The PDK used here is ASAP7 with modified .lib files: the timing, capacitance and power values were changed, while the .lef, .gds and wire RC files are unchanged. All results below are for the modified .lib, and differ from what the original PDK gives.

**config.mk**
```make
export PLATFORM = asap7
export DESIGN_NAME = instruction_register_flat
export DESIGN_NICKNAME = d
export VERILOG_FILES = /design/src/rtl/instruction_register_if.sv /design/src/rtl/instruction_register.sv /design/src/flat_wrapper.sv
export SDC_FILE = /design/constraint.sdc
export NUM_CORES = 1
export LEC_CHECK = 0
export BUFFER_PORTS_ARGS = -buffer_cell BUFx2_ASAP7_75t_R
export CELL_PAD_IN_SITES_DETAIL_PLACEMENT = 1
export CELL_PAD_IN_SITES_GLOBAL_PLACEMENT = 1
export CORE_AREA = 1 1 11.3 16.5
export CORNER = WC
export CTS_BUF_LIST = BUFx8_ASAP7_75t_R
export CTS_CLUSTER_SIZE = 25
export DETAILED_ROUTE_END_ITERATION = 16
export DIE_AREA = 0 0 12.3 17.5
export PLACE_DENSITY = 0.91
export SKIP_CTS_REPAIR_TIMING = 1
export SYNTH_ARGS = -nofsm -noshare
export SYNTH_HDL_FRONTEND = slang
export SYNTH_SLANG_ARGS = --single-unit
export WC_NLDM_LIB_FILES = /design/modified/asap7sc7p5t_AO_RVT_SS_nldm_211120.lib /design/modified/asap7sc7p5t_INVBUF_RVT_SS_nldm_220122.lib /design/modified/asap7sc7p5t_OA_RVT_SS_nldm_211120.lib /design/modified/asap7sc7p5t_SIMPLE_RVT_SS_nldm_211120.lib /design/modified/asap7sc7p5t_SEQ_RVT_SS_nldm_220123.lib
```
**constraint.sdc**
```tcl
# times in ps, capacitances in fF
create_clock -name clock -period 630 [get_ports clock]
set_input_delay 126 -clock clock [delete_from_list [all_inputs] [get_ports clock]]
set_output_delay 126 -clock clock [all_outputs]
set_load 2 [all_outputs]
```
**src/rtl/instruction_register_if.sv**
```systemverilog
// Fetch/memory/decode bundle between the fetch controller side and the instruction register.
interface instruction_register_if;
  localparam int unsigned WORD_W = 32;
  localparam int unsigned OPC_W  = 6;
  localparam int unsigned REG_W  = 5;
  localparam int unsigned IMMA_W = 16;
  localparam int unsigned IMMB_W = 21;
  localparam int unsigned IMMC_W = 18;
  localparam int unsigned SEL_W  = 2;

  logic                fetchEnable;
  logic [WORD_W-1:0]   pcIn;
  logic                stall;
  logic                flush;
  logic                memRequest;
  logic [WORD_W-1:0]   memAddress;
  logic                memReady;
  logic [WORD_W-1:0]   memData;
  logic                instructionValid;
  logic [WORD_W-1:0]   instructionOut;
  logic [OPC_W-1:0]    opcode;
  logic [REG_W-1:0]    rs;
  logic [REG_W-1:0]    rt;
  logic [REG_W-1:0]    rd;
  logic [IMMA_W-1:0]   immediateA;
  logic [IMMB_W-1:0]   immediateB;
  logic [IMMC_W-1:0]   immediateC;
  logic [SEL_W-1:0]    extenderSelection;
  logic                fetchError;

  modport master (
    output fetchEnable, pcIn, stall, flush, memReady, memData,
    input  memRequest, memAddress, instructionValid, instructionOut,
           opcode, rs, rt, rd, immediateA, immediateB, immediateC,
           extenderSelection, fetchError
  );

  modport slave (
    input  fetchEnable, pcIn, stall, flush, memReady, memData,
    output memRequest, memAddress, instructionValid, instructionOut,
           opcode, rs, rt, rd, immediateA, immediateB, immediateC,
           extenderSelection, fetchError
  );
endinterface

```
**src/rtl/instruction_register.sv**
```systemverilog
// Fetch-side instruction latch: one memory request per fetch, hold under stall,
// drop on flush, split the held word into fields for decode and the extender.
module instruction_register #(
  parameter int unsigned TIMEOUT_CYCLES = 16,
  parameter logic [31:0] NOP_WORD       = 32'h0000_0000
) (
  input  logic                   clock,
  input  logic                   reset,
  instruction_register_if.slave  bus
);

  localparam int unsigned WORD_W = 32;
  localparam int unsigned CNT_W  = 8;
  localparam logic [CNT_W-1:0] LAST_WAIT = CNT_W'(TIMEOUT_CYCLES - 1);

  typedef enum logic [1:0] {IDLE, FETCH, VALID} state_t;

  state_t              state, next_state;
  logic [CNT_W-1:0]    wait_count, wait_count_d;
  logic                request_q, request_d;
  logic                valid_q, valid_d;
  logic                error_q, error_d;
  logic [WORD_W-1:0]   address_q, address_d;
  logic [WORD_W-1:0]   instr_q, instr_d;
  logic                timeout_hit;

  assign timeout_hit = (wait_count == LAST_WAIT);

  // State register
  always_ff @(posedge clock or posedge reset) begin
    if (reset) state <= IDLE;
    else       state <= next_state;
  end

  // Next-state logic; flush overrides every state
  always_comb begin
    next_state = state;
    if (bus.flush) begin
      next_state = IDLE;
    end else begin
      case (state)
        IDLE:    if (bus.fetchEnable && !bus.stall) next_state = FETCH;
        FETCH:   if (bus.memReady)                  next_state = VALID;
                 else if (timeout_hit)              next_state = IDLE;
        VALID:   if (!bus.stall)                    next_state = bus.fetchEnable ? FETCH : IDLE;
        default:                                    next_state = IDLE;
      endcase
    end
  end

  // Next values of the registered outputs, counter and instruction latch
  always_comb begin
    request_d    = (next_state == FETCH);
    valid_d      = (next_state == VALID);
    address_d    = address_q;
    instr_d      = instr_q;
    wait_count_d = wait_count;
    error_d      = error_q;
    if (bus.flush) begin
      instr_d      = NOP_WORD;
      wait_count_d = '0;
    end else begin
      case (state)
        IDLE: begin
          if (next_state == FETCH) address_d = bus.pcIn;
        end
        FETCH: begin
          if (bus.memReady) begin
            instr_d      = bus.memData;
            wait_count_d = '0;
          end else if (timeout_hit) begin
            error_d      = 1'b1;
            instr_d      = NOP_WORD;
            wait_count_d = '0;
          end else begin
            wait_count_d = wait_count + CNT_W'(1);
          end
        end
        VALID: begin
          if (next_state == FETCH) address_d = bus.pcIn;
        end
        default: ;
      endcase
    end
  end

  // Output and datapath registers
  always_ff @(posedge clock or posedge reset) begin
    if (reset) begin
      request_q  <= 1'b0;
      valid_q    <= 1'b0;
      error_q    <= 1'b0;
      address_q  <= '0;
      instr_q    <= NOP_WORD;
      wait_count <= '0;
    end else begin
      request_q  <= request_d;
      valid_q    <= valid_d;
      error_q    <= error_d;
      address_q  <= address_d;
      instr_q    <= instr_d;
      wait_count <= wait_count_d;
    end
  end

  // Extender format select from the opcode class bits
  always_comb begin
    case (instr_q[31:30])
      2'b01:   bus.extenderSelection = 2'b00;
      2'b10:   bus.extenderSelection = 2'b01;
      2'b11:   bus.extenderSelection = 2'b10;
      default: bus.extenderSelection = 2'b11;
    endcase
  end

  assign bus.memRequest       = request_q;
  assign bus.memAddress       = address_q;
  assign bus.instructionValid = valid_q;
  assign bus.instructionOut   = instr_q;
  assign bus.fetchError       = error_q;
  assign bus.opcode           = instr_q[31:26];
  assign bus.rs               = instr_q[25:21];
  assign bus.rt               = instr_q[20:16];
  assign bus.rd               = instr_q[15:11];
  assign bus.immediateA       = instr_q[15:0];
  assign bus.immediateB       = instr_q[20:0];
  assign bus.immediateC       = instr_q[17:0];

endmodule
```
**src/flat_wrapper.sv**
```systemverilog
// flat-port wrapper written by rule: the top's interface ports become plain ports
module instruction_register_flat 
#(
  parameter int unsigned TIMEOUT_CYCLES = 16,
  parameter logic [31:0] NOP_WORD       = 32'h0000_0000
)
  (clock, reset, bus_fetchEnable, bus_pcIn, bus_stall, bus_flush, bus_memReady, bus_memData, bus_memRequest, bus_memAddress, bus_instructionValid, bus_instructionOut, bus_opcode, bus_rs, bus_rt, bus_rd, bus_immediateA, bus_immediateB, bus_immediateC, bus_extenderSelection, bus_fetchError);
  instruction_register_if bus_i ();
  input  logic clock;
  input  logic reset;
  input wire logic [$bits(bus_i.fetchEnable)-1:0] bus_fetchEnable;
  input wire logic [$bits(bus_i.pcIn)-1:0] bus_pcIn;
  input wire logic [$bits(bus_i.stall)-1:0] bus_stall;
  input wire logic [$bits(bus_i.flush)-1:0] bus_flush;
  input wire logic [$bits(bus_i.memReady)-1:0] bus_memReady;
  input wire logic [$bits(bus_i.memData)-1:0] bus_memData;
  output wire logic [$bits(bus_i.memRequest)-1:0] bus_memRequest;
  output wire logic [$bits(bus_i.memAddress)-1:0] bus_memAddress;
  output wire logic [$bits(bus_i.instructionValid)-1:0] bus_instructionValid;
  output wire logic [$bits(bus_i.instructionOut)-1:0] bus_instructionOut;
  output wire logic [$bits(bus_i.opcode)-1:0] bus_opcode;
  output wire logic [$bits(bus_i.rs)-1:0] bus_rs;
  output wire logic [$bits(bus_i.rt)-1:0] bus_rt;
  output wire logic [$bits(bus_i.rd)-1:0] bus_rd;
  output wire logic [$bits(bus_i.immediateA)-1:0] bus_immediateA;
  output wire logic [$bits(bus_i.immediateB)-1:0] bus_immediateB;
  output wire logic [$bits(bus_i.immediateC)-1:0] bus_immediateC;
  output wire logic [$bits(bus_i.extenderSelection)-1:0] bus_extenderSelection;
  output wire logic [$bits(bus_i.fetchError)-1:0] bus_fetchError;
  assign bus_i.fetchEnable = bus_fetchEnable;
  assign bus_i.pcIn = bus_pcIn;
  assign bus_i.stall = bus_stall;
  assign bus_i.flush = bus_flush;
  assign bus_i.memReady = bus_memReady;
  assign bus_i.memData = bus_memData;
  assign bus_memRequest = bus_i.memRequest;
  assign bus_memAddress = bus_i.memAddress;
  assign bus_instructionValid = bus_i.instructionValid;
  assign bus_instructionOut = bus_i.instructionOut;
  assign bus_opcode = bus_i.opcode;
  assign bus_rs = bus_i.rs;
  assign bus_rt = bus_i.rt;
  assign bus_rd = bus_i.rd;
  assign bus_immediateA = bus_i.immediateA;
  assign bus_immediateB = bus_i.immediateB;
  assign bus_immediateC = bus_i.immediateC;
  assign bus_extenderSelection = bus_i.extenderSelection;
  assign bus_fetchError = bus_i.fetchError;
  instruction_register #(.TIMEOUT_CYCLES(TIMEOUT_CYCLES), .NOP_WORD(NOP_WORD)) u_core (.clock(clock), .reset(reset), .bus(bus_i));
endmodule
```
**asap7_excerpts/config.mk**
```make
# Excerpt of asap7/config.mk
# A value set with ?= is a default, which the design's own settings replace.
export DONT_USE_CELLS          = *x1p*_ASAP7* *xp*_ASAP7*
export DONT_USE_CELLS          += SDF* ICG*
export IO_PLACER_H             ?= M4
export IO_PLACER_V             ?= M5
export PLACE_DENSITY ?= 0.60
export MIN_ROUTING_LAYER       ?= M2
export MIN_CLK_ROUTING_LAYER   ?= M4
export MAX_ROUTING_LAYER       ?= M7
```
**asap7_excerpts/tech.lef**
```lef
# Excerpt of asap7/lef/asap7_tech_1x_201209.lef
LAYER M1
  TYPE ROUTING ;
  DIRECTION VERTICAL ;
  PITCH 0.036 ;
  WIDTH 0.018 ;
END M1
LAYER M2
  TYPE ROUTING ;
  DIRECTION HORIZONTAL ;
  WIDTH 0.018 ;
  PITCH 0.045 0.036 ;
END M2
LAYER M3
  TYPE ROUTING ;
  DIRECTION VERTICAL ;
  PITCH 0.036 ;
  WIDTH 0.018 ;
END M3
LAYER M4
  TYPE ROUTING ;
  DIRECTION HORIZONTAL ;
  PITCH 0.048 ;
  WIDTH 0.024 ;
END M4
LAYER M5
  TYPE ROUTING ;
  DIRECTION VERTICAL ;
  PITCH 0.048 ;
  WIDTH 0.024 ;
END M5
LAYER M6
  TYPE ROUTING ;
  DIRECTION HORIZONTAL ;
  PITCH 0.064 ;
  WIDTH 0.032 ;
END M6
LAYER M7
  TYPE ROUTING ;
  DIRECTION VERTICAL ;
  PITCH 0.064 ;
  WIDTH 0.032 ;
  TYPE ROUTING ;
  DIRECTION VERTICAL ;
END M7
# Excerpt of asap7/lef/asap7sc7p5t_28_R_1x_220121a.lef
SITE asap7sc7p5t
  CLASS CORE ;
  SIZE 0.054 BY 0.270 ;
END asap7sc7p5t
```
**asap7_excerpts/setRC.tcl**
```tcl
# Excerpt of asap7/setRC.tcl
# kohm/um and fF/um, for estimates until the routed wires are extracted.
set_layer_rc -layer M2 -resistance 4.62311E-02 -capacitance 1.84542E-01
set_layer_rc -layer M3 -resistance 3.63251E-02 -capacitance 1.53955E-01
set_layer_rc -layer M4 -resistance 2.03083E-02 -capacitance 1.89434E-01
set_layer_rc -layer M5 -resistance 1.93005E-02 -capacitance 1.71593E-01
set_layer_rc -layer M6 -resistance 1.18619E-02 -capacitance 1.76146E-01
set_layer_rc -layer M7 -resistance 1.25311E-02 -capacitance 1.47030E-01
set_wire_rc -signal -resistance 3.23151E-02 -capacitance 1.73323E-01
set_wire_rc -clock -resistance 5.13971E-02 -capacitance 1.44549E-01
```
**asap7_excerpts/modified/cells.lib**
```liberty
/* modified .lib: these are not the original PDK's values */
/* Excerpt of the modified library that the flow read. Cells: for some kinds of gate, the type with
   the most instances after synthesis (run 1). Some cells of the worst setup path after layout (run
   1) are included. Delay tables are given for some arcs of that path, cut to the rows and columns
   near its slews and loads. Where several tables fit an arc's edges, the slowest sets its delay;
   tables that set no delay on this path are left out. Further tables are examples, with their first
   few index points only. Units and nominal conditions, the same in each file, are given once.
   Everything else is left out. */
/* /design/modified/asap7sc7p5t_AO_RVT_SS_nldm_211120.lib (modified) */
library (asap7sc7p5t_AO_RVT_SS_nldm_211120) {
  delay_model : table_lookup;
  capacitive_load_unit (1,ff);
  leakage_power_unit : "1pW";
  time_unit : "1ps";
  voltage_unit : "1V";
  nom_voltage : 0.63;
  lu_table_template (delay_template_7x7_x1) {
    variable_1 : input_net_transition;
    variable_2 : total_output_net_capacitance;
  }
  cell (AO21x2_ASAP7_75t_R) {
    area : 0.10206;
    leakage_power () {
      value : 1657.16;
    }
    pin (Y) {
      direction : output;
      function : "(A1 * A2) + (B)";
      timing () {
        related_pin : "A1";
        timing_sense : positive_unate;
        timing_type : combinational;
        cell_rise (delay_template_7x7_x1) {
          index_1 ("5, 10, 20");
          index_2 ("1.44, 2.88");
          values ( \
            "23.4302, 28.0323", \
            "24.4797, 29.0799", \
            "26.5086, 31.0894" \
          );
        }
      }
    }
    pin (A1) {
      direction : input;
      capacitance : 0.473757;
      rise_capacitance : 0.473757;
      fall_capacitance : 0.467382;
    }
    pin (A2) {
      direction : input;
      capacitance : 0.487311;
      rise_capacitance : 0.487311;
      fall_capacitance : 0.487215;
    }
    pin (B) {
      direction : input;
      capacitance : 0.487865;
      rise_capacitance : 0.484411;
      fall_capacitance : 0.487865;
    }
  }
}
/* /design/modified/asap7sc7p5t_INVBUF_RVT_SS_nldm_220122.lib (modified) */
library (asap7sc7p5t_INVBUF_RVT_SS_nldm_211120) {
  lu_table_template (delay_template_7x7_x1) {
    variable_1 : input_net_transition;
    variable_2 : total_output_net_capacitance;
  }
  power_lut_template (power_template_7x7_x1) {
    variable_1 : input_transition_time;
    variable_2 : total_output_net_capacitance;
  }
  cell (BUFx2_ASAP7_75t_R) {
    area : 0.0729;
    leakage_power () {
      value : 1452.14;
    }
    pin (Y) {
      direction : output;
      function : "A";
      internal_power () {
        related_pin : "A";
        rise_power (power_template_7x7_x1) {
          index_1 ("5, 10, 20");
          index_2 ("1.44, 2.88");
          values ( \
            "0.115025, 0.120264", \
            "0.113434, 0.118498", \
            "0.109936, 0.114227" \
          );
        }
      }
    }
    pin (A) {
      direction : input;
      capacitance : 0.430525;
      rise_capacitance : 0.430525;
      fall_capacitance : 0.430419;
    }
  }
  cell (BUFx6f_ASAP7_75t_R) {
    area : 0.1458;
    pin (Y) {
      direction : output;
      function : "A";
      timing () {
        related_pin : "A";
        timing_sense : positive_unate;
        timing_type : combinational;
        cell_fall (delay_template_7x7_x1) {
          index_1 ("40, 80, 160");
          index_2 ("11.52, 23.04, 46.08");
          values ( \
            "30.4043, 37.1768, 50.1264", \
            "37.6961, 44.6247, 57.5821", \
            "47.3273, 54.5344, 67.635" \
          );
        }
      }
    }
    pin (A) {
      direction : input;
      capacitance : 0.951354;
      rise_capacitance : 0.951354;
      fall_capacitance : 0.950317;
    }
  }
  cell (INVx1_ASAP7_75t_R) {
    area : 0.04374;
    leakage_power () {
      value : 615.227;
    }
    pin (Y) {
      direction : output;
      function : "!A";
    }
    pin (A) {
      direction : input;
      capacitance : 0.532465;
      rise_capacitance : 0.532465;
      fall_capacitance : 0.531863;
    }
  }
  cell (INVx2_ASAP7_75t_R) {
    area : 0.05832;
    pin (Y) {
      direction : output;
      function : "!A";
      timing () {
        related_pin : "A";
        timing_sense : negative_unate;
        timing_type : combinational;
        cell_fall (delay_template_7x7_x1) {
          index_1 ("40, 80");
          index_2 ("2.88, 5.76");
          values ( \
            "21.691, 29.9346", \
            "29.6694, 41.1412" \
          );
        }
      }
    }
    pin (A) {
      direction : input;
      capacitance : 1.02061;
      rise_capacitance : 1.02061;
      fall_capacitance : 1.01904;
    }
  }
}
/* /design/modified/asap7sc7p5t_OA_RVT_SS_nldm_211120.lib (modified) */
library (asap7sc7p5t_OA_RVT_SS_nldm_211120) {
  lu_table_template (delay_template_7x7_x1) {
    variable_1 : input_net_transition;
    variable_2 : total_output_net_capacitance;
  }
  cell (OA21x2_ASAP7_75t_R) {
    area : 0.10206;
    leakage_power () {
      value : 1123.06;
    }
    pin (Y) {
      direction : output;
      function : "(A1 * B) + (A2 * B)";
      timing () {
        related_pin : "B";
        timing_sense : positive_unate;
        timing_type : combinational;
        when : "(A1 * !A2)";
        cell_rise (delay_template_7x7_x1) {
          index_1 ("10, 20, 40, 80");
          index_2 ("1.44, 2.88, 5.76");
          values ( \
            "32.408, 38.1329, 48.1624", \
            "34.8856, 40.6215, 50.6539", \
            "39.7856, 45.5181, 55.5489", \
            "47.9572, 53.8568, 64.0725" \
          );
        }
      }
    }
    pin (A1) {
      direction : input;
      capacitance : 0.513005;
      rise_capacitance : 0.508331;
      fall_capacitance : 0.513005;
    }
    pin (A2) {
      direction : input;
      capacitance : 0.542924;
      rise_capacitance : 0.542924;
      fall_capacitance : 0.542145;
    }
    pin (B) {
      direction : input;
      capacitance : 0.531608;
      rise_capacitance : 0.531608;
      fall_capacitance : 0.525547;
    }
  }
}
/* /design/modified/asap7sc7p5t_SIMPLE_RVT_SS_nldm_211120.lib (modified) */
library (asap7sc7p5t_SIMPLE_RVT_SS_nldm_211120) {
  lu_table_template (delay_template_7x7_x1) {
    variable_1 : input_net_transition;
    variable_2 : total_output_net_capacitance;
  }
  power_lut_template (power_template_7x7_x1) {
    variable_1 : input_transition_time;
    variable_2 : total_output_net_capacitance;
  }
  cell (AND3x1_ASAP7_75t_R) {
    area : 0.08748;
    leakage_power () {
      value : 1326.86;
    }
    pin (Y) {
      direction : output;
      function : "(A * B * C)";
      timing () {
        related_pin : "A";
        timing_sense : positive_unate;
        timing_type : combinational;
        cell_rise (delay_template_7x7_x1) {
          index_1 ("5, 10");
          index_2 ("0.72, 1.44, 2.88");
          values ( \
            "37.5411, 44.3703, 56.2181", \
            "38.9581, 45.7472, 57.6288" \
          );
        }
      }
      internal_power () {
        related_pin : "C";
        rise_power (power_template_7x7_x1) {
          index_1 ("5, 10");
          index_2 ("0.72, 1.44");
          values ( \
            "0.0549243, 0.0569653", \
            "0.0536135, 0.0556092" \
          );
        }
      }
    }
    pin (A) {
      direction : input;
      capacitance : 0.521235;
      rise_capacitance : 0.519694;
      fall_capacitance : 0.521235;
    }
    pin (B) {
      direction : input;
      capacitance : 0.485576;
      rise_capacitance : 0.485576;
      fall_capacitance : 0.476885;
    }
    pin (C) {
      direction : input;
      capacitance : 0.484826;
      rise_capacitance : 0.484826;
      fall_capacitance : 0.474455;
    }
  }
  cell (NAND2x1_ASAP7_75t_R) {
    area : 0.08748;
    leakage_power () {
      value : 591.542;
    }
    pin (Y) {
      direction : output;
      function : "(!A) + (!B)";
      timing () {
        related_pin : "B";
        timing_sense : negative_unate;
        timing_type : combinational;
        cell_rise (delay_template_7x7_x1) {
          index_1 ("40, 80");
          index_2 ("0.72, 1.44");
          values ( \
            "22.8744, 29.0938", \
            "30.4654, 38.9191" \
          );
        }
      }
    }
    pin (A) {
      direction : input;
      capacitance : 0.804662;
      rise_capacitance : 0.804662;
      fall_capacitance : 0.776405;
    }
    pin (B) {
      direction : input;
      capacitance : 0.804266;
      rise_capacitance : 0.804186;
      fall_capacitance : 0.804266;
    }
  }
  cell (NOR2x1_ASAP7_75t_R) {
    area : 0.08748;
    leakage_power () {
      value : 770.942;
    }
    pin (Y) {
      direction : output;
      function : "(!A * !B)";
      timing () {
        related_pin : "A";
        timing_sense : negative_unate;
        timing_type : combinational;
        cell_rise (delay_template_7x7_x1) {
          index_1 ("5, 10");
          index_2 ("0.72, 1.44");
          values ( \
            "13.108, 17.4791", \
            "14.6422, 19.0457" \
          );
        }
      }
    }
    pin (A) {
      direction : input;
      capacitance : 0.921401;
      rise_capacitance : 0.89483;
      fall_capacitance : 0.921401;
    }
    pin (B) {
      direction : input;
      capacitance : 0.936541;
      rise_capacitance : 0.936541;
      fall_capacitance : 0.934852;
    }
  }
  cell (OR3x1_ASAP7_75t_R) {
    area : 0.08748;
    leakage_power () {
      value : 600.87;
    }
    pin (Y) {
      direction : output;
      function : "(A) + (B) + (C)";
    }
    pin (A) {
      direction : input;
      capacitance : 0.58213;
      rise_capacitance : 0.58213;
      fall_capacitance : 0.581345;
    }
    pin (B) {
      direction : input;
      capacitance : 0.541557;
      rise_capacitance : 0.534568;
      fall_capacitance : 0.541557;
    }
    pin (C) {
      direction : input;
      capacitance : 0.542109;
      rise_capacitance : 0.532639;
      fall_capacitance : 0.542109;
    }
  }
  cell (OR4x1_ASAP7_75t_R) {
    area : 0.10206;
    pin (Y) {
      direction : output;
      function : "(A) + (B) + (C) + (D)";
      timing () {
        related_pin : "A";
        timing_sense : positive_unate;
        timing_type : combinational;
        cell_fall (delay_template_7x7_x1) {
          index_1 ("20, 40");
          index_2 ("11.52, 23.04");
          values ( \
            "78.2483, 116.563", \
            "81.5449, 119.858" \
          );
        }
      }
    }
    pin (A) {
      direction : input;
      capacitance : 0.587227;
      rise_capacitance : 0.587227;
      fall_capacitance : 0.58424;
    }
    pin (B) {
      direction : input;
      capacitance : 0.540473;
      rise_capacitance : 0.53369;
      fall_capacitance : 0.540473;
    }
    pin (C) {
      direction : input;
      capacitance : 0.536204;
      rise_capacitance : 0.527824;
      fall_capacitance : 0.536204;
    }
    pin (D) {
      direction : input;
      capacitance : 0.556443;
      rise_capacitance : 0.546208;
      fall_capacitance : 0.556443;
    }
  }
  cell (TIEHIx1_ASAP7_75t_R) {
    area : 0.04374;
    leakage_power () {
      value : 0.688397;
    }
    pin (H) {
      direction : output;
      function : "1";
    }
  }
  cell (XNOR2x2_ASAP7_75t_R) {
    area : 0.16038;
    leakage_power () {
      value : 1902.38;
    }
    pin (Y) {
      direction : output;
      function : "(A * B) + (!A * !B)";
      timing () {
        related_pin : "A";
        timing_sense : positive_unate;
        timing_type : combinational;
        when : "B";
        cell_rise (delay_template_7x7_x1) {
          index_1 ("5, 10, 20");
          index_2 ("1.44, 2.88, 5.76");
          values ( \
            "23.2026, 27.4847, 34.8834", \
            "24.1656, 28.4491, 35.8485", \
            "26.0634, 30.3391, 37.7408" \
          );
        }
      }
    }
    pin (A) {
      direction : input;
      capacitance : 1.06459;
      rise_capacitance : 1.06362;
      fall_capacitance : 1.06459;
    }
    pin (B) {
      direction : input;
      capacitance : 1.01337;
      rise_capacitance : 1.01337;
      fall_capacitance : 0.912905;
    }
  }
}
/* /design/modified/asap7sc7p5t_SEQ_RVT_SS_nldm_220123.lib (modified) */
library (asap7sc7p5t_SEQ_RVT_SS_nldm_220123) {
  lu_table_template (delay_template_7x7) {
    variable_1 : input_net_transition;
    variable_2 : total_output_net_capacitance;
  }
  power_lut_template (passive_power_template_7x1) {
    variable_1 : input_transition_time;
  }
  cell (DFFASRHQNx1_ASAP7_75t_R) {
    area : 0.37908;
    leakage_power () {
      value : 2763.03;
    }
    pin (QN) {
      direction : output;
      function : "IQN";
      timing () {
        related_pin : "CLK";
        timing_sense : non_unate;
        timing_type : rising_edge;
        cell_rise (delay_template_7x7) {
          index_1 ("10, 20");
          index_2 ("1.44, 2.88, 5.76");
          values ( \
            "91.3765, 105.799, 129.674", \
            "95.3634, 109.787, 133.663" \
          );
        }
      }
    }
    pin (CLK) {
      direction : input;
      capacitance : 0.533798;
      rise_capacitance : 0.533798;
      fall_capacitance : 0.533077;
      internal_power () {
        when : "(!D * !RESETN * !SETN * !QN)";
        rise_power (passive_power_template_7x1) {
          index_1 ("5, 10, 20");
          values ( \
            "0.125238, 0.124311, 0.122842" \
          );
        }
      }
    }
    pin (D) {
      direction : input;
      capacitance : 0.649208;
      rise_capacitance : 0.649208;
      fall_capacitance : 0.641682;
    }
    pin (RESETN) {
      direction : input;
      capacitance : 0.865951;
      rise_capacitance : 0.865951;
      fall_capacitance : 0.862311;
    }
    pin (SETN) {
      direction : input;
      capacitance : 1.26248;
      rise_capacitance : 1.26248;
      fall_capacitance : 1.26186;
    }
    ff (IQN,IQNN) {
      clear : "!SETN";
      clocked_on : "CLK";
      next_state : "!D";
      preset : "!RESETN";
    }
  }
}
```
(results with the modified .lib)
# Word-level counts from Yosys, hierarchy flattened

Index checks and enable logic that the tools add are counted.

Bits in latches: 0
Memory bits (writable): 0
Output and inout port bits: 145
Bits of input ports: 70
Memories: 0
Memory bits (read-only): 0
Register bits after elaboration: 77

Bitwise gates (word level): 2
Multiply operators: 0
Equal/unequal tests: 8
Add/subtract/negate cells: 1
Div/mod/pow operators: 0
Magnitude comparators: 0
Reduce and logical (&&, ||, !) cells: 9
Mux-type cells: 16
Shift-type cells: 0

Operators with widths:

| kind                                                | count |
|---|---|
| 2-to-1 mux 32 bit                                   | 4 |
| 2-to-1 mux 8 bit                                    | 4 |
| one-hot mux 2 bit (3 select lines)                  | 2 |
| 2-to-1 mux 2 bit                                    | 5 |
| adder 8 x 1 -> 8 bit, second input constant         | 1 |
| equality test 2 bit, second input constant          | 4 |
| equality test 8 x 4 -> 1 bit, second input constant | 1 |
| equality test 2 x 1 -> 1 bit, second input constant | 3 |
| AND reduction 4 bit                                 | 1 |
| AND reduction 3 bit                                 | 1 |
| nonzero test 3 bit                                  | 1 |
| logical NOT 2 bit                                   | 1 |
| NOT 1 bit                                           | 2 |
| AND reduction 2 bit                                 | 1 |
| nonzero test 2 bit                                  | 1 |
| OR reduction 2 bit                                  | 1 |
| logical AND 1 bit                                   | 1 |
| logical NOT 1 bit                                   | 1 |
| 2-to-1 mux 1 bit                                    | 1 |

# Logic depth before layout (Yosys ltp)

Gate-level depths: netlist (run 1).

Word-level depth: 7
Depth in mapped cells: 7

# Worst setup path before layout (run 1)

OpenSTA, ideal clock, no wires.

Path type: register -> register
Start point: register u_core.bus.memRequest (netlist name)
End point: register u_core.instr_q[0] (netlist: u_core.bus.instructionOut[0])
Slack: 304.0 ps
Data required time: 594.2 ps
Path buffers: 2
Period minus slack after synthesis: 326.0 ps
Arrival time: 290.2 ps
Cell stages (with the launch flop): 7
Cell sequence: DFFASRHQNx1 -> INVx2 -> AO21x1 -> BUFx2 -> BUFx2 -> AND3x1 -> AO21x2

RTL lines:

| item                   | line                        | text |
|---|---|---|
| end signal: assignment | instruction_register.sv:101 | `instr_q <= instr_d;` |
| end: declaration       | instruction_register.sv:24  | `logic [WORD_W-1:0] instr_q, instr_d;` |

# Use of the excerpt's cells after synthesis (run 1)

Instances and area:

| library cell                  | count | area of all instances (um2) |
|---|---|---|
| BUFx2                         | 89    | 6.488 |
| DFFASRHQNx1                   | 75    | 28.431 |
| INVx1                         | 75    | 3.280 |
| AND3x1                        | 41    | 3.587 |
| OA21x2                        | 35    | 3.572 |
| NAND2x1                       | 34    | 2.974 |
| AO21x2                        | 31    | 3.164 |
| OR3x1                         | 5     | 0.437 |
| OR4x1                         | 2     | 0.204 |
| NOR2x1                        | 2     | 0.175 |
| INVx2                         | 2     | 0.117 |
| XNOR2x2                       | 1     | 0.160 |
| TIEHIx1                       | 1     | 0.044 |
| types not in the excerpt (12) | 31    | 4.214 |
| total                         | 424   | 56.847 |

# Worst setup path after layout (run 1), arc by arc

Extracted parasitics: loads include the wires, and delays are computed at the effective capacitance, not at the whole load.

Path type: register -> register
Clock arrival at the launching flip-flop: 49.9 ps

Arcs:

| library cell | timing arc | transitions | input wire delay (ps) | slew at the input (ps) | output load (fF) | arc delay (ps) | arrival at the output (ps) |
|---|---|---|---|---|---|---|---|
| DFFASRHQNx1  | CLK->QN    | rise->rise  | 0.0                   | 18.3                   | 3.18             | 111.4          | 161.3 |
| INVx2        | A->Y       | rise->fall  | 0.4                   | 71.9                   | 3.15             | 28.8           | 190.6 |
| OR4x1        | A->Y       | fall->fall  | 0.4                   | 31.8                   | 17.77            | 98.9           | 289.9 |
| BUFx6f       | A->Y       | fall->fall  | 1.4                   | 137.6                  | 33.59            | 49.0           | 340.2 |
| NAND2x1      | B->Y       | fall->rise  | 17.5                  | 73.9                   | 0.80             | 30.2           | 388.0 |
| OA21x2       | B->Y       | rise->rise  | 0.1                   | 33.2                   | 0.85             | 35.8           | 423.8 |

Arrival time: 423.9 ps
Data required time: 649.0 ps
Slack: 225.1 ps

(results with the modified .lib)
==> summary.md, run 1 <==
| Metric | Value |
|---|---|
| Max FO, Critical Path | 44 |
| Routability Congestion | between 0.5 and 0.6 |
| # DRC | 0 |
| Die W | 12.30 µm |
| Clock Sinks | 75 |
| Core Area | 157.9 µm² |
| Int Pwr | 0.1306 mW |
| All-Layer GR Usage | a little over 8% |
| HP Start | u_core.bus.fetchError$_DFFE_PP0P_ |
| CP Class | flop to flop |
| Hold Crit Endpoint | u_core.bus.fetchError$_DFFE_PP0P_ |
| Leakage power | 563.5 nW |
| Hold_ws | 98.18 ps |
| Ranking of synthesized cells by area | DFFASRHQNx1 (50%), BUFx2 (11%), AND3x1 (6.3%), OA21x2 (6.3%), INVx1 (5.8%) |
| Fill cell count | 1092 |
| Comb pwr share | 35.5% |
| Final net count | 701 |
| CTS tree | built |
| R2R Path End | u_core.bus.memAddress[13]$_DFFE_PP0P_ |
| GRT overflow | 0 |
| Setup crit start | u_core.bus.memRequest$_DFF_PP0_ |
| RR Startpoint | u_core.bus.memRequest$_DFF_PP0_ |
| Pre-antenna DRT Iters | 4 |
| Worst-Skew Late Latency | between 40 and 50 ps |
| Top cell type's share of synthesized area | ~50% |
| Post-Syn Area | 56.85 µm² |
| Clock transition at the registers of the reported paths | approximately 20 ps |
| HP Class | flop to flop |
| Pin count of the biggest net entering global routing | 46 |
| Final Critical Period | 404.9 ps |
| N_diodes | 0 |
| Reg2Reg Depth | 5 |
| Yosys reg bits | 75 |
| Final ANT Viol Nets | 0 |
| Final-report setup violation count | 0 |
| Largest area contributor in the netlist | DFFASRHQNx1 |
| CTS root buffer | BUFx8 |
| Setup TNS | 0 ps |
| Inst Count DP | approximately 730 |
| Clk pwr share | 35.5% |
| Worst EP arrival | 424 ps |
| Vias per inst | between 5 and 6 |
| Iter 0 DRT Violations | 49 |
| First-pass GRT wire length | 2212 µm |
| Area grow syn2layout | 30.60% |
| Routed len/inst | 1.905 µm |
| Startpoint types | flop |
| Synth unique cells | 25 |
| Fmax | 2.470 GHz |
| Clk buf depth | 2 |
| Maxcap violations | 0 |
| WP data required | 649 ps |
| Die height | 17.50 µm |
| CTS H-tree lvls | 3 |
| Sequential Power Share | 29.1% |
| Cell count of the worst hold path | 2 |
| Rel. slew slack | between 30% and 40% |
| Net load switching power | 0.1045 mW |
| Finished Layout Cells | 749 |
| Final period util | 64.27% |
| Cells after Synth | between 400 and 500 |
| Status | completed |
| Critical path cell sequence | INVx2 -> OR4x1 -> BUFx6f -> NAND2x1 -> OA21x2 |
| RSZ-0062 raised after global routing | no |
| Initial Util | 36.00% |
| FP Rows | between 50 and 60 |
| Setup Skew | 3.059 ps |
| Final Routed Wirelength | between 1000 and 1500 µm |
| Num CTS Buffers | 9 |
| Max stage delay on crit path | 111 ps |
| Die ar. | about 220 µm² |
| Hpwl dp | 1145 µm |
| PwrDens | roughly 3200 nW/µm² |
| Register area share after synthesis | 50.01% |
| Post-Syn Area per Cell | around 0.13 µm² |
| Via count of the first global-routing pass | between 4000 and 5000 |
| Sw Ratio | 44.33% |
| Final Core Density | 47.02% |
| Worst Tran Pin Value | 201.6 ps |
| Slew Viols, Final | 0 |
| IO Port Bufs | ~210 |
| Fraction of layout cells with a size suffix above 1 | 49.29% |
| Io pins | 215 |
| Final hold violation count | 0 |
| Slowest cell on crit path | DFFASRHQNx1 |
| YS warnings | 1 |
| Vias | between 4000 and 5000 |
| R2r setup slk | 225 ps |
| Maximum VDD drop | 1639 µV |
| CP endpoint kind | flop |
worst max-delay path: cells and delay by family, from the launching register on:
family,cells,cell delay [ps]
and+or+nand+nor,2,129
DFF,1,111
buffers and inverters,2,78
AOI/OAI and AO/OA,1,36
power by group through the flow:
stage          Combinational (mW)  Clock (mW)  Sequential, mW
6_report                   0.0836      0.0836          0.0685
5_1_grt                    0.0888      0.0885          0.0694
4_1_cts                    0.0847      0.0844          0.0686
3_5_place_dp               0.0846           0          0.0691
3_3_place_gp               0.0825           0          0.0690
2_1_floorplan              0.0619           0          0.0681
logic make-up (layout without fill, tap and decap cells):
kind of cell	after synthesis	after routing	share of synthesized area, %
AO/OA/AOI/OAI	83	83	15.62
XOR/XNOR	1	1	0.2821
buffers and inverters	172	309	19.54
flip-flops	75	75	50.01
other	1	75	0.07694
AND/OR/NAND/NOR	92	92	14.47
stage by stage:
step	area (µm²)	worst slack, ps	total power, mW
floorplan	60.08	96.24	0.1299
global placement	71.66	210.2	0.1514
detailed placement	71.66	202.5	0.1537
CTS	74.24	230.7	0.2378
global route	74.24	210.2	0.2466
finish	74.24	225.1	0.2357
layout make-up:
| type | count | area, µm² | share of cell area [%] |
|---|---|---|---|
| flip-flops and latches | 75 | 28.43 | 38.30 |
| multi-input cells | 176 | 17.26 | 23.25 |
| repair buffers | 217 | 15.92 | 21.45 |
| inverters | 77 | 3.441 | 4.635 |
| well taps | 114 | 3.324 | 4.478 |
| tie cells | 75 | 3.281 | 4.419 |
| clock buffers | 9 | 1.575 | 2.121 |
| clock inverters | 6 | 1.006 | 1.355 |
synthesized netlist by cell type:
cell type    number
OR3x1             5
OA31x2            1
DFFASRHQNx1      75
XNOR2x2           1
BUFx2            89
NOR2x1            2
BUFx3             2
AND2x2            2
INVx2             2
AO31x2            3
AO21x2           31
NAND2x1          34
OA21x2           35
OR4x1             2
OR2x2             2
NOR2x2            1
OR4x2             2
OAI21x1           2
AO21x1           10
AND3x1           41
INVx1            75
AOI21x1           1
BUFx12f           4
AND5x1            1
TIEHIx1           1
flip-flops by register name (all words and copies together) (netlist names):
| signal | cells |
|---|---|
| u_core.bus.memAddress | 32 |
| u_core.state | 1 |
| u_core.bus.fetchError | 1 |
| u_core.bus.memRequest | 1 |
| u_core.bus.instructionOut | 32 |
| u_core.wait_count | 8 |
routing by layer:
metal	vias up	global-route usage [%]	wire [µm]
M4	87	4.524	187
M3	316	16.36	695
M7	-	0	0
M5	0	3.439	77
M6	0	0	0
M1	1585	-	-
M2	2255	15.42	466
how the worst max path moves through the flow:
| stage | endpoint | slack (ps) | cells after the start |
|---|---|---|---|
| global route | u_core.bus.memAddress[13]$_DFFE_PP0P_ | 210 | 5 |
| CTS | u_core.bus.memAddress[13]$_DFFE_PP0P_ | 231 | 5 |
| detailed placement | u_core.bus.instructionOut[23]$_DFFE_PP0P_ | 202 | 5 |
| floorplan | u_core.bus.fetchError$_DFFE_PP0P_ | 96 | 1 |
| finish | u_core.bus.memAddress[13]$_DFFE_PP0P_ | 225 | 5 |
| global placement | u_core.bus.instructionOut[24]$_DFFE_PP0P_ | 210 | 5 |
placed cells by master, fill, tap and decap left out:
master / instances
TIEHIx1: 75
INVx5: 1
OAI21x1: 2
AND2x2: 2
AO21x2: 31
OA31x2: 1
BUFx2: 214
INVx2: 2
NAND2x1: 34
OR2x2: 2
AO21x1: 10
OA21x2: 35
DFFASRHQNx1: 75
AOI21x1: 1
NOR2x2: 1
CKINVDCx5p33: 2
AND5x1: 1
OR4x1: 2
AO31x2: 3
NOR2x1: 2
AND3x1: 41
BUFx3: 2
XNOR2x2: 1
OR3x1: 5
INVx1: 74
BUFx8: 9
OR4x2: 2
BUFx6f: 1
INVx4: 4
No activity file was read; power rests on OpenSTA's default activity.
==> inputs of run 2 (changes only) <==
--- a/config.mk
+++ b/config.mk
@@ -8,13 +8,13 @@
 export BUFFER_PORTS_ARGS = -buffer_cell BUFx2_ASAP7_75t_R
 export CELL_PAD_IN_SITES_DETAIL_PLACEMENT = 1
 export CELL_PAD_IN_SITES_GLOBAL_PLACEMENT = 1
-export CORE_AREA = 1 1 11.3 16.5
+export CORE_AREA = 1 1 11.9 17.4
 export CORNER = WC
 export CTS_BUF_LIST = BUFx8_ASAP7_75t_R
 export CTS_CLUSTER_SIZE = 25
 export DETAILED_ROUTE_END_ITERATION = 16
-export DIE_AREA = 0 0 12.3 17.5
-export PLACE_DENSITY = 0.91
+export DIE_AREA = 0 0 12.9 18.4
+export PLACE_DENSITY = 0.86
 export SKIP_CTS_REPAIR_TIMING = 1
 export SYNTH_ARGS = -nofsm -noshare
 export SYNTH_HDL_FRONTEND = slang
==> constraint.sdc (replaced) <==
# times in ps, capacitances in fF
create_clock -name clock -period 330 [get_ports clock]
set_input_delay 66 -clock clock [delete_from_list [all_inputs] [get_ports clock]]
set_output_delay 66 -clock clock [all_outputs]
set_load 2 [all_outputs]
(results with the modified .lib)
==> run 2 against run 1 <==
  * Final cell count is 3.3% higher
  * Flip-flop and latch count stayed put
  * Power is 91% higher
  * Worst hold slack worse by 67 ps
  * Final area is 2.6% higher
  * Maximum frequency is 26% higher
  * Highest routed layer unchanged
==> summary.md, run 2 (same netlist as run 1, synthesis figures left out) <==
| Metric | Value |
|---|---|
| Status | completed |
| Startpoint types | flop |
| Die W | 12.90 µm (+4.9%) |
| Post-Place Setup Slack | 18.69 ps (-183.8 ps) |
| Clock transition at the registers of the reported paths | 20 ps (about the same) |
| FP Rows | 60 (+5.3%) |
| CTS root buffer | BUFx8 |
| Rel. slew slack | 61.05% (+24 points) |
| Maximum VDD drop | 2173 µV (+33%) |
| IO Port Bufs | 214 (unchanged) |
| Setup Skew | 3.215 ps (+0.1555 ps) |
| All-Layer GR Usage | 7.299% (-0.78 points) |
| Inst Count DP | 758 (+3.3%) |
| Final Critical Period | 320.4 ps (-84.46 ps) |
| Leakage power | 601.1 nW (+6.7%) |
| WP data required | 372 ps (-277 ps) |
| Worst Tran Pin Value | 124.7 ps (-76.91 ps) |
| # DRC | 0 (unchanged) |
| Fill cell count | 1199 (+9.8%) |
| Setup TNS | 0 ps (unchanged) |
| Pin count of the biggest net entering global routing | 38 (-17%) |
| Hold_ws | 30.90 ps (-67.27 ps) |
| Final Core Density | 43.33% (-3.7 points) |
| Most common cell after layout, fill and taps aside | BUFx2 |
| Routed len/inst | 1.841 µm (-3.4%) |
| Routability Congestion | 0.5407 (-1.0%) |
| Final Routed Wirelength | 1425 µm (-0.14%) |
| Vias per inst | 5.579 (-1.5%) |
| CTS tree | built |
| Worst EP arrival | 363 ps (-61 ps) |
| CP Class | flop to flop |
| PwrDens | 5911 nW/µm² (+86%) |
| Final net count | 719 (+2.6%) |
| Pre-antenna DRT Iters | 3 (-1) |
| Initial Util | 32.33% (-3.7 points) |
| Io pins | 215 (unchanged) |
| RSZ-0062 raised after global routing | no |
| Clk buf depth | 2 (unchanged) |
| GRT overflow | 0 (unchanged) |
| First-pass GRT wire length | 2251 µm (+1.8%) |
| Final-report setup violation count | 0 (unchanged) |
| Final ANT Viol Nets | 0 (unchanged) |
| Slew Viols, Final | 0 (unchanged) |
| Fmax | 3.121 GHz (+26%) |
| Finished Layout Cells | 774 (+3.3%) |
| Num CTS Buffers | 9 (unchanged) |
| Max FO, Critical Path | 22 (-50%) |
| Commonest cells after routing, fill and taps aside | BUFx2 (214), INVx1 (75), DFFASRHQNx1 (75), TIEHIx1 (75), AND3x1 (41) |
| Hpwl dp | 1171 µm (+2.4%) |
| Maxcap violations | 0 (unchanged) |
| N_diodes | 0 (unchanged) |
| Final period util | 97.10% (+33 points) |
| Worst-Skew Late Latency | 50 ps (about the same) |
| Final worst setup slack | 9.558 ps (-215.5 ps) |
| CTS H-tree lvls | 3 (unchanged) |
| Core Area | 175.8 µm² (+11%) |
| HP Class | primary input to async pin |
| Via count of the first global-routing pass | 4481 (+3.6%) |
| Fraction of layout cells with a size suffix above 1 | 50.61% (+1.3 points) |
| Clock Sinks | 75 (unchanged) |
| Iter 0 DRT Violations | 69 (+41%) |
| Die ar. | 237.4 µm² (+10%) |
| Final hold violation count | 0 (unchanged) |
| Vias | 4318 (+1.8%) |
| CP endpoint kind | flop |
| Die height | 18.40 µm (+5.1%) |
| Area grow syn2layout | 34.04% |
[run 2: changes by cell type in the layout (fill, tap and decap cells not counted), moves of 2 or more]
cell and delta:
CKINVDCx5p33 -2, INVx4 -2, BUFx6f +7, BUFx3 +11
INVx3 +2
[run 2: layout make-up]
cell class | count | area, µm² | area share, %
well taps | 120 | 3.499 | 4.592
tie cells | 75 | 3.281 | 4.305
multi-input cells | 176 | 17.26 | 22.66
repair buffers | 235 | 17.90 | 23.50
clock buffers | 9 | 1.575 | 2.067
inverters | 77 | 3.441 | 4.516
clock inverters | 7 | 0.8019 | 1.052
flip-flops and latches | 75 | 28.43 | 37.31
[run 2: per-stage QoR]
| step | area [µm²] | total power, mW |
|---|---|---|
| 2_1_floorplan | 60.10 | 0.2475 |
| 3_3_place_gp | 73.82 | 0.2922 |
| 3_5_place_dp | 73.82 | 0.2961 |
| 4_1_cts | 76.20 | 0.4559 |
| 5_1_grt | 76.20 | 0.4722 |
| 6_report | 76.20 | 0.4504 |
[run 2: worst paths after layout]
check | cells past startpoint | from | slack [ps] | to
min in group clock | 2 | bus_pcIn[25] | 39 | u_core.bus.memAddress[25]$_DFFE_PP0P_
worst min register to register | 2 | u_core.bus.fetchError$_DFFE_PP0P_ | 99 | u_core.bus.fetchError$_DFFE_PP0P_
max in group asynchronous | 3 | reset | 215 | u_core.wait_count[0]$_DFFE_PP0P_
worst max register to register | 5 | u_core.wait_count[1]$_DFFE_PP0P_ | 10 | u_core.bus.instructionOut[4]$_DFFE_PP0P_
worst max-delay path | 5 | u_core.wait_count[1]$_DFFE_PP0P_ | 10 | u_core.bus.instructionOut[4]$_DFFE_PP0P_
worst min-delay path | 2 | reset | 31 | u_core.bus.instructionOut[7]$_DFFE_PP0P_
[run 2: metal layers]
metal  vias up  share of wire [%]  wire length, µm  track usage, %
M1        1621                  -                -               -
M2        2277                 34              487           14.19
M3         320                 47              672           14.59
M4         100                 13              180           3.992
M5           0                5.9               84           3.267
M6           0                  0                0               0
M7           -                  0                0               0
[run 2: worst max-delay path, stage by stage (launching register included)]
cell and delay (ps):
DFFASRHQNx1 113, OR4x1 58, OA31x2 40, OR2x2 34, BUFx6f 25, AO21x2 34
[run 2: report_power, final]
group	leakage [nW]	internal, mW	switching (mW)
Sequential	118	0.115	0.0151
Clock	31.8	0.0675	0.0904
Combinational	451	0.0694	0.0922
==> inputs of run 3 (changes only) <==
--- a/config.mk
+++ b/config.mk
@@ -14,7 +14,7 @@
 export CTS_CLUSTER_SIZE = 25
 export DETAILED_ROUTE_END_ITERATION = 16
 export DIE_AREA = 0 0 12.9 18.4
-export PLACE_DENSITY = 0.86
+export PLACE_DENSITY = 0.82
 export SKIP_CTS_REPAIR_TIMING = 1
 export SYNTH_ARGS = -nofsm -noshare
 export SYNTH_HDL_FRONTEND = slang
(results with the modified .lib)
==> run 3 against run 2 <==
  * Power is 2.1% higher
  * Clock power up 6%
  * Count of clock-buffer cells in the layout stayed put
  * Highest routed layer unchanged
  * Maximum frequency fell by 2.2%
  * First-iteration DRC count decreased by 7.2%
  * Non-clock buffer count did not move
  * Flip-flop and latch count is the same
  * Sequential share of layout area shrank 0.19 points
  * Combinational power about the same
  * Clock skew grew 1.6 ps
  * Core utilization grew 0.22 points
  * Critical endpoint is now u_core.bus.fetchError$_DFFE_PP0P_
==> summary.md, run 3 (same netlist as run 1, synthesis figures left out) <==
| Metric | Value |
|---|---|
| Status | completed |
| Pre-antenna DRT Iters | 3 (unchanged) |
| Finished Layout Cells | 774 (unchanged) |
| FP Rows | 60 (unchanged) |
| Setup Skew | 4.777 ps (+1.562 ps) |
| Final worst setup slack | 2.327 ps (-7.231 ps) |
| # DRC | 0 (unchanged) |
| Final Routed Wirelength | 1487 µm (+4.4%) |
| CTS root buffer | BUFx8 |
| N_diodes | 0 (unchanged) |
| Maximum VDD drop | 2186 µV (+0.61%) |
| Max FO, Critical Path | 4 (-82%) |
| Startpoint types | flop |
| PwrDens | 6006 nW/µm² (+1.6%) |
| CTS tree | built |
| Rel. slew slack | 59.38% (-1.7 points) |
| Routability Congestion | 0.5418 (+0.20%) |
| Worst Tran Pin Value | 130.0 ps (+5.316 ps) |
| Final Critical Period | 327.7 ps (+7.231 ps) |
| CTS H-tree lvls | 3 (unchanged) |
| Vias per inst | 5.616 (+0.67%) |
| Maxcap violations | 0 (unchanged) |
| Initial Util | 32.33% (unchanged) |
| Most common cell after layout, fill and taps aside | BUFx2 |
| Final net count | 719 (unchanged) |
| Clock Sinks | 75 (unchanged) |
| GRT overflow | 0 (unchanged) |
| Final period util | 99.29% (+2.2 points) |
| Final hold violation count | 0 (unchanged) |
| Via count of the first global-routing pass | 4552 (+1.6%) |
| Multi-input gate area | 17.26 µm² (unchanged) |
| Slew Viols, Final | 0 (unchanged) |
| Fraction of layout cells with a size suffix above 1 | 50.61% (unchanged) |
| Area grow syn2layout | 34.73% |
| Clock transition at the registers of the reported paths | 23 ps (+3 ps) |
| Die W | 12.90 µm (unchanged) |
| Vias | 4347 (+0.67%) |
| RSZ-0062 raised after global routing | no |
| Die ar. | 237.4 µm² (unchanged) |
| Worst EP arrival | 348 ps (-15 ps) |
| Routed len/inst | 1.921 µm (+4.4%) |
| Iter 0 DRT Violations | 64 (-7.2%) |
| Io pins | 215 (unchanged) |
| All-Layer GR Usage | 7.418% (+0.12 points) |
| Core Area | 175.8 µm² (unchanged) |
| Commonest cells after routing, fill and taps aside | BUFx2 (214), INVx1 (75), DFFASRHQNx1 (75), TIEHIx1 (75), AND3x1 (41) |
| HP Class | primary input to async pin |
| Die height | 18.40 µm (unchanged) |
| Post-Place Setup Slack | 7.877 ps (-10.81 ps) |
| Worst-Skew Late Latency | 51 ps (about the same) |
| Fill cell count | 1197 (-0.17%) |
| Leakage power | 601.0 nW (about the same) |
| Pin count of the biggest net entering global routing | 41 (+7.9%) |
| First-pass GRT wire length | 2289 µm (+1.7%) |
| Num CTS Buffers | 9 (unchanged) |
| WP data required | 350 ps (-22 ps) |
| Final-report setup violation count | 0 (unchanged) |
| Final ANT Viol Nets | 0 (unchanged) |
| CP endpoint kind | flop |
| Fmax | 3.052 GHz (-2.2%) |
| Register Area | 28.43 µm² (unchanged) |
| Inst Count DP | 757 (-0.13%) |
| CP Class | flop to flop |
| Hpwl dp | 1189 µm (+1.5%) |
| IO Port Bufs | 214 (unchanged) |
| Setup TNS | 0 ps (unchanged) |
| Clk buf depth | 2 (unchanged) |
-- run 3: critical path, cell delays in order, from the launching register on --
cell and delay (ps):
DFFASRHQNx1 117, OR3x1 49, NOR2x2 17, AND5x1 83, AO21x2 30
-- run 3: cell type report --
type,instances,area share [%]
clock buffer,9,2.056
clock inverter,7,1.713
inverter,77,4.493
multi-input combinational,176,22.54
sequential,75,37.12
tap,120,4.569
tie,75,4.283
timing repair buffer,235,23.22
-- run 3: worst paths after layout --
path,end,slack [ps],startpoint,depth (start not counted)
worst min-delay path,u_core.bus.memAddress[3]$_DFFE_PP0P_,24,reset,2
worst max-delay path,u_core.bus.fetchError$_DFFE_PP0P_,2,u_core.wait_count[2]$_DFFE_PP0P_,4
max in group asynchronous,u_core.bus.instructionOut[6]$_DFFE_PP0P_,201,reset,3
worst min register to register,u_core.bus.fetchError$_DFFE_PP0P_,99,u_core.bus.fetchError$_DFFE_PP0P_,2
worst max register to register,u_core.bus.fetchError$_DFFE_PP0P_,2,u_core.wait_count[2]$_DFFE_PP0P_,4
min in group clock,u_core.bus.memAddress[21]$_DFFE_PP0P_,38,bus_pcIn[21],2
-- run 3: routing by layer --
layer | up-vias | GRT usage, % | routed length, µm
M1 | 1621 | - | -
M5 | 0 | 2.795 | 71
M7 | - | 0 | 0
M2 | 2320 | 13.87 | 477
M6 | 0 | 0 | 0
M4 | 90 | 4.313 | 194
M3 | 316 | 15.48 | 743
-- run 3: per-stage QoR --
stage | total power, mW | area [µm²] | hold slack (ps) | util, %
3_3_place_gp | 0.2924 | 73.61 | 88.64 | 41.87
5_1_grt | 0.4820 | 76.59 | 25.32 | 43.56
2_1_floorplan | 0.2475 | 60.10 | 79.41 | -
6_report | 0.4600 | 76.59 | 24.46 | 43.56
4_1_cts | 0.4654 | 76.50 | 27.76 | 43.51
3_5_place_dp | 0.2960 | 73.61 | 90.21 | 41.87
-- run 3: power by group --
part | switching (mW) | total, mW | internal, mW
Clock | 0.0977 | 0.167 | 0.0694
Sequential | 0.0148 | 0.130 | 0.115
Combinational | 0.0931 | 0.163 | 0.0691
